--- config.mk ---
export PLATFORM = asap7
export DESIGN_NAME = psmac_job_ctrl
export DESIGN_NICKNAME = d
export VERILOG_FILES = /design/src/rtl/psmac_job_ctrl.sv
export SDC_FILE = /design/constraint.sdc
export NUM_CORES = 1
export LEC_CHECK = 0
export BUFFER_PORTS_ARGS = -buffer_cell BUFx4_ASAP7_75t_R
export CAP_MARGIN = 20
export CORE_MARGIN = 0.75
export CORE_UTILIZATION = 55
export CORNER = BC
export DETAILED_ROUTE_END_ITERATION = 16
export GPL_ROUTABILITY_DRIVEN = 1
export PLACE_DENSITY = 0.84
export REMOVE_ABC_BUFFERS = 1
export SYNTH_ARGS = -nofsm -noshare
export SYNTH_HDL_FRONTEND = slang
export SYNTH_SLANG_ARGS = --single-unit
--- constraint.sdc ---
# times in ps, capacitances in fF
create_clock -name i_clk -period 330 [get_ports i_clk]
set_input_delay 49.5 -clock i_clk [delete_from_list [all_inputs] [get_ports i_clk]]
set_output_delay 49.5 -clock i_clk [all_outputs]
set_load 1 [all_outputs]
--- src/rtl/psmac_job_ctrl.sv ---
// Job sequencer for the precision-scalable OAFU MAC: streams operand beats into OAFU,
// drives mode/sign-mask controls and accumulates the registered OAFU result.
//   state | meaning
//   IDLE  | waiting for start
//   RUN   | accepting operand beats
//   DRAIN | waiting for in-flight OAFU results
//   HOLD  | result presented until consumed
module psmac_job_ctrl #(
  parameter int          LEN_W   = 16,
  parameter int          ACC_W   = 32,
  parameter logic [15:0] MASK_2B = 16'hFFFF,
  parameter logic [15:0] MASK_4B = 16'hAAAA,
  parameter logic [15:0] MASK_8B = 16'h8888
) (
  input  logic             i_clk,
  input  logic             i_rst,
  input  logic             i_start,
  input  logic [1:0]       i_prec,
  input  logic             i_sgn_x,
  input  logic             i_sgn_y,
  input  logic [LEN_W-1:0] i_len,
  input  logic             i_op_valid,
  output logic             o_op_ready,
  input  logic [31:0]      i_ip_in,
  input  logic [31:0]      i_wt_in,
  output logic [31:0]      o_oafu_ip,
  output logic [31:0]      o_oafu_wt,
  output logic [15:0]      o_oafu_sx,
  output logic [15:0]      o_oafu_sy,
  output logic             o_oafu_mode1,
  output logic             o_oafu_mode2,
  input  logic [15:0]      i_oafu_y,
  output logic             o_busy,
  output logic [ACC_W-1:0] o_acc,
  output logic             o_acc_valid,
  input  logic             i_acc_ready
);

  typedef enum logic [1:0] {S_IDLE, S_RUN, S_DRAIN, S_HOLD} state_t;

  state_t           r_state;
  state_t           w_state_nxt;
  logic [LEN_W-1:0] r_len;
  logic [LEN_W-1:0] r_issued;
  logic             r_v1;
  logic             r_v2;
  logic [ACC_W-1:0] r_acc;
  logic             w_beat;
  logic             w_last_beat;
  logic             w_start_ok;
  logic [15:0]      w_mask;
  logic [ACC_W-1:0] w_y_ext;

  assign o_op_ready  = (r_state == S_RUN) && (r_issued < r_len);
  assign w_beat      = i_op_valid && o_op_ready;
  assign w_last_beat = w_beat && ((r_issued + LEN_W'(1)) == r_len);
  assign w_start_ok  = (r_state == S_IDLE) && i_start;
  assign w_y_ext     = {{(ACC_W-16){i_oafu_y[15]}}, i_oafu_y};
  assign o_busy      = (r_state != S_IDLE);
  assign o_acc_valid = (r_state == S_HOLD);
  assign o_acc       = r_acc;

  always_comb begin
    w_mask = MASK_8B;
    case (i_prec)
      2'b00:   w_mask = MASK_2B;
      2'b01:   w_mask = MASK_4B;
      default: w_mask = MASK_8B;
    endcase
  end

  always_comb begin
    w_state_nxt = r_state;
    case (r_state)
      S_IDLE:  if (i_start) w_state_nxt = (i_len != '0) ? S_RUN : S_HOLD;
      S_RUN:   if (w_last_beat) w_state_nxt = S_DRAIN;
      // v1 clear means the final result sits in v2 and is added this cycle
      S_DRAIN: if (!r_v1) w_state_nxt = S_HOLD;
      S_HOLD:  if (i_acc_ready) w_state_nxt = S_IDLE;
      default: w_state_nxt = S_IDLE;
    endcase
  end

  always_ff @(posedge i_clk or posedge i_rst) begin
    if (i_rst) begin
      r_state      <= S_IDLE;
      r_len        <= '0;
      r_issued     <= '0;
      r_v1         <= 1'b0;
      r_v2         <= 1'b0;
      r_acc        <= '0;
      o_oafu_ip    <= '0;
      o_oafu_wt    <= '0;
      o_oafu_sx    <= '0;
      o_oafu_sy    <= '0;
      o_oafu_mode1 <= 1'b0;
      o_oafu_mode2 <= 1'b0;
    end else begin
      r_state   <= w_state_nxt;
      r_v1      <= w_beat;
      r_v2      <= r_v1;
      o_oafu_ip <= w_beat ? i_ip_in : '0;
      o_oafu_wt <= w_beat ? i_wt_in : '0;
      if (w_beat) r_issued <= r_issued + LEN_W'(1);
      if (r_v2) r_acc <= r_acc + w_y_ext;
      if (w_start_ok) begin
        r_len        <= i_len;
        r_issued     <= '0;
        r_acc        <= '0;
        o_oafu_mode1 <= |i_prec;
        o_oafu_mode2 <= i_prec[1];
        o_oafu_sx    <= i_sgn_x ? w_mask : '0;
        o_oafu_sy    <= i_sgn_y ? w_mask : '0;
      end
    end
  end

endmodule

==> impl_metrics.env, run 1 <==
export IMPL_status="finished, final reports clean"
export IMPL_cp_required_ps=281
export IMPL_rsz0062_at_grt="no"
export IMPL_clkSinkCount=140
export IMPL_clock_fmax_mhz=3210
export IMPL_clkTransAtPathRegs_ps=15
export IMPL_cts_tree="done"
export IMPL_die_area_um2=290
export IMPL_grt_overflow_total=0
export IMPL_syn_to_final_growth_pct=29.3
export IMPL_ys_warn_count=1
export IMPL_vias=10200
export IMPL_synth_distinct_cells=47
export IMPL_clk_latency_ps=66
export IMPL_synth_area_um2=132
export IMPL_layout_drive_gt1_share=0.424
export IMPL_root_buffer="BUFx4"
export IMPL_cts_resized=0
export IMPL_h_tree_depth=4
export IMPL_ant_nets=0
export IMPL_syn_inst=999
export IMPL_grt_first_pass_wirelength_um=4480
export IMPL_fp_dieW_um=17.0
export IMPL_relSlewSlack=0.621
export IMPL_drtIter0Drc=207
export IMPL_grt_max_degree=66
export IMPL_start_util=0.555
export IMPL_synth_flop_cell="DFFASRHQNx1"
export IMPL_gp_congestion=0.578
export IMPL_worst_slew_pin_slew_ps=121
export IMPL_path_max_fanout=7
export IMPL_synth_area_per_cell_um2=0.133
export IMPL_ys_seq_area_frac=0.401
export IMPL_setup_tns_ps=0
export IMPL_setup_viol_count_final=0
export IMPL_cp_data_arrival_time_ps=262
export IMPL_final_common_cell="BUFx4"
export IMPL_final_nets=1460
export IMPL_hold_viol=0
export IMPL_dp_hpwl_um=2180
export IMPL_clock_path_buffers=2
export IMPL_totalWireLength_um=2970
export IMPL_ioPinCount=238
export IMPL_drv_cap=0
export IMPL_cp_start_kind="register"
export IMPL_postCtsSetupBuffers=0
export IMPL_fin_worst_skew_ps=8.27
export IMPL_holdBufCountCts=1
export IMPL_min_path_type="input port to register"
export IMPL_drc=0
export IMPL_firstDrtPassIters=4
export IMPL_cts_made_buffers=17
export IMPL_finalCriticalPeriod_ps=312
export IMPL_post_route_period_util=0.945
export IMPL_drv_slew=0
export IMPL_crit_type="register to primary output"
export IMPL_peakVddDrop_mv=7.90
export IMPL_avgRoutedWirePerCell_um=2.00
export IMPL_grt_usage=0.120
export IMPL_portBuffers=237
export IMPL_coreArea_um2=239
export IMPL_ys_seq_elements=140
export IMPL_viasPerCell=6.90
export IMPL_mostFrequentLayoutCells="BUFx4, INVx1, DFFASRHQNx1, TIEHIx1, AND2x2"
export IMPL_synthArstFlopShare=1.00
export IMPL_p_leak_nw=95.7
export IMPL_total_power_mw=3.86
export IMPL_antenna_cells=0
export IMPL_fin_hold_ws_ps=1.55
export IMPL_final_core_util=0.718
export IMPL_endpoint_kind="primary output"
export IMPL_powerDensity_nw_per_um2=22500
export IMPL_dieHeight_um=17.0
export IMPL_grt_pass1_vias=9013
export IMPL_num_rows=57
worst max-delay path, cell delays in order, from the launching register on:
cell and delay, ps:
DFFASRHQNx1 62, XNOR2x2 32, AND2x2 15, OA21x2 12
OR4x1 28, AOI21x1 12, OA21x2 17, BUFx4 17
registers in the layout (all words and copies together) (netlist names):
signal        count
o_oafu_sx         3
r_v2              1
o_acc            32
o_oafu_ip        32
r_state           2
o_oafu_mode1      1
r_len            16
o_oafu_sy         3
o_oafu_wt        32
r_v1              1
o_oafu_mode2      1
r_issued         16
cell usage after synthesis, types with 11 or more instances:
| master | n | share of area |
|---|---|---|
| AO21x1 | 36 | 0.024 |
| OA211x2 | 14 | 0.012 |
| AND3x1 | 42 | 0.028 |
| XNOR2x2 | 49 | 0.059 |
| AOI21x1 | 27 | 0.024 |
| BUFx2 | 72 | 0.040 |
| DFFASRHQNx1 | 140 | 0.40 |
| OR2x2 | 17 | 0.011 |
| XOR2x2 | 11 | 0.013 |
| AND2x2 | 112 | 0.074 |
| OAI21x1 | 30 | 0.026 |
| INVx1 | 165 | 0.054 |
| OA21x2 | 45 | 0.035 |
| NAND2x1 | 39 | 0.026 |
| OR3x1 | 50 | 0.033 |
| OR4x1 | 20 | 0.015 |
| AND4x1 | 20 | 0.015 |
| OR5x1 | 12 | 0.011 |
| NOR2x1 | 19 | 0.013 |
power breakdown:
part | switching, mW | internal (mW)
Sequential | 0.252 | 0.831
Clock | 0.350 | 0.339
Combinational | 0.899 | 1.19
layer usage:
metal,routed length [µm],up-vias,GRT usage
M7,0,-,0
M6,0,0,0
M5,59,0,0.0208
M4,446,99,0.0366
M3,1430,760,0.242
M2,1030,5531,0.292
M1,-,3834,-
per-stage QoR:
stage	cell area (µm²)	std cells	setup WS, ps
floorplan	132	1059	-6.91
global placement	161	1422	30.6
detailed placement	161	1422	25.2
CTS	169	1455	20.0
global route	171	1481	9.90
finish	171	1481	18.0
kinds of logic after synthesis:
family,share of synthesized area
xor+xnor,0.0753
simple gates,0.245
flops,0.401
fa+ha+maj,0.00550
buf+inv,0.102
compound gates,0.172
other cells,0.000330
layout make-up:
cell class | count | area, µm²
Multi-Input combinational cell | 614 | 65.9
Inverter | 165 | 7.25
Clock buffer | 17 | 3.37
Sequential cell | 140 | 53.1
Fill cell | 1143 | 67.3
Timing Repair Buffer | 276 | 27.8
Clock inverter | 15 | 4.45
Tie cell | 140 | 6.12
Tap cell | 114 | 3.32
worst paths after layout:
path                                                from                        end  slack [ps]  cells past startpoint
worst max register to register      o_acc[0]$_DFFE_PP0P_      o_acc[30]$_DFFE_PP0P_          24                     11
worst min-delay path                         i_wt_in[12]    o_oafu_wt[12]$_DFF_PP0_           2                      2
min in group asynchronous                          i_rst  o_oafu_sy[11]$_DFFE_PP0P_           5                      2
worst max-delay path            r_issued[14]$_DFFE_PP0P_                 o_op_ready          18                      7
worst min register to register            r_v1$_DFF_PP0_             r_v2$_DFF_PP0_          38                      1
max in group asynchronous                          i_rst      o_acc[12]$_DFFE_PP0P_         229                      3
(Power assumes the default switching activity.)
==> inputs of run 2 (changes only) <==
Settings changed: CORE_UTILIZATION 55 to 40, PLACE_DENSITY 0.84 to 0.7.
==> impl_metrics.env, run 2 (same netlist as run 1, synthesis figures left out) <==
export IMPL_finalCriticalPeriod_ps=308
export IMPL_start_util=0.404
export IMPL_critical_path_max_stage_delay_ps=62
export IMPL_coreArea_um2=328
export IMPL_cp_required_ps=281
export IMPL_place_area_um2=162
export IMPL_powerDensity_nw_per_um2=22200
export IMPL_fill_cells=1671
export IMPL_cp_start_kind="register"
export IMPL_status="finished, final reports clean"
export IMPL_min_path_type="input port to register"
export IMPL_peakVddDrop_mv=5.29
export IMPL_cts_made_buffers=17
export IMPL_syn_to_final_growth_pct=30.4
export IMPL_root_buffer="BUFx4"
export IMPL_final_common_cell="BUFx4"
export IMPL_num_rows=67
export IMPL_drv_cap=0
export IMPL_placed_cells=1446
export IMPL_drv_slew=0
export IMPL_clock_fmax_mhz=3250
export IMPL_post_place_ws_ps=35.3
export IMPL_hold_viol=0
export IMPL_endpoint_kind="primary output"
export IMPL_p_leak_nw=97.2
export IMPL_vias=10200
export IMPL_path_buf_inv=1
export IMPL_crit_top_cell="OA21x2"
export IMPL_firstDrtPassIters=3
export IMPL_setup_viol_count_final=0
export IMPL_multiInputGateArea_um2=65.9
export IMPL_path_cells="XNOR2x2 -> AND2x2 -> OA21x2 -> OR4x1 -> AOI21x1 -> OA21x2 -> BUFx4"
export IMPL_h_tree_depth=4
export IMPL_setup_slack_ps=22.2
export IMPL_worst_slew_pin_slew_ps=117
export IMPL_path_max_fanout=7
export IMPL_grt_usage=0.0962
export IMPL_regArea_um2=53.1
export IMPL_clock_path_buffers=2
export IMPL_drc=0
export IMPL_path_delay_family="flip-flops"
export IMPL_clkSinkCount=140
export IMPL_relSlewSlack=0.634
export IMPL_clkTransAtPathRegs_ps=12
export IMPL_final_nets=1497
export IMPL_die_area_um2=388
export IMPL_dieHeight_um=19.7
export IMPL_viasPerCell=6.65
export IMPL_postCtsSetupBuffers=0
export IMPL_routed_top_layer="M5"
export IMPL_grt_pass1_vias=9337
export IMPL_gp_congestion=0.569
export IMPL_wl_m3_um=1490
export IMPL_final_core_util=0.526
export IMPL_wl_m4_um=329
export IMPL_clk_latency_ps=64
export IMPL_grt_max_degree=49
export IMPL_fp_dieW_um=19.7
export IMPL_final_area_um2=173
export IMPL_mostFrequentLayoutCells="BUFx4, INVx1, DFFASRHQNx1, TIEHIx1, AND2x2"
export IMPL_cp_slowest_cell="DFFASRHQNx1"
export IMPL_portBuffers=237
export IMPL_cp_data_arrival_time_ps=258
export IMPL_dp_hpwl_um=2330
export IMPL_grt_first_pass_wirelength_um=4770
export IMPL_post_route_period_util=0.933
export IMPL_layout_drive_gt1_share=0.439
export IMPL_antenna_cells=0
export IMPL_ioPinCount=238
export IMPL_cts_tree="done"
export IMPL_wl_m2_um=1190
export IMPL_grt_overflow_total=0
export IMPL_drtIter0Drc=201
export IMPL_rsz0062_at_grt="no"
export IMPL_ant_nets=0
export IMPL_totalWireLength_um=3110
export IMPL_fin_worst_skew_ps=4.78
export IMPL_total_power_mw=3.84
export IMPL_stdcell_count=1538
export IMPL_avgRoutedWirePerCell_um=2.02
export IMPL_crit_type="register to primary output"
==> run 2: changes by cell type in the layout (fill, tap and decap cells not counted), moves of 3 or more <==
cell,previous run,this run
BUFx2,27,61
CKINVDCx6p67,6,2
BUFx3,7,10
CKINVDCx8,3,0
==> run 2: final timing paths <==
kind / from / end / slack (ps) / cells past startpoint
max in group asynchronous: i_rst / o_oafu_ip[17]$_DFF_PP0_ / 235 / 3
worst min-delay path: i_wt_in[5] / o_oafu_wt[5]$_DFF_PP0_ / 4 / 2
worst max register to register: r_issued[14]$_DFFE_PP0P_ / r_issued[7]$_DFFE_PP0P_ / 37 / 9
min in group asynchronous: i_rst / o_oafu_ip[29]$_DFF_PP0_ / 10 / 2
worst max-delay path: r_issued[14]$_DFFE_PP0P_ / o_op_ready / 22 / 7
worst min register to register: r_v1$_DFF_PP0_ / r_v2$_DFF_PP0_ / 35 / 1
==> run 2: repair_timing <==
| action | in CTS | in global routing |
|---|---|---|
| hold buffers | 35 | 25 |
| resized for setup | 0 | 0 |
| hold endpoints to repair | 35 | 25 |
==> run 2: cell type report <==
cell class | instances | area share
tie cells | 140 | 0.0354
clock inverters | 12 | 0.0120
well taps | 134 | 0.0226
repair buffers | 313 | 0.177
inverters | 165 | 0.0419
flip-flops and latches | 140 | 0.307
multi-input cells | 614 | 0.381
clock buffers | 20 | 0.0223
==> run 2: metal layers <==
layer / up-vias / global-route usage
M7: - / 0
M6: 0 / 0
M5: 0 / 0.0264
M4: 109 / 0.0285
M3: 647 / 0.192
M2: 5562 / 0.224
M1: 3909 / -
==> run 2: stage by stage <==
step           hold slack [ps]  TNS, ps
6_report                  4.04        0
5_1_grt                 0.0108        0
4_1_cts                 0.0207        0
3_5_place_dp              38.3        0
3_3_place_gp              37.9        0
2_1_floorplan             33.1    -13.9
==> run 2: power breakdown <==
| part | total, mW | switching, mW | internal, mW | leakage, nW |
|---|---|---|---|---|
| logic | 2.09 | 0.893 | 1.20 | 77.0 |
| clock network | 0.650 | 0.298 | 0.352 | 4.60 |
| registers | 1.10 | 0.265 | 0.832 | 15.6 |
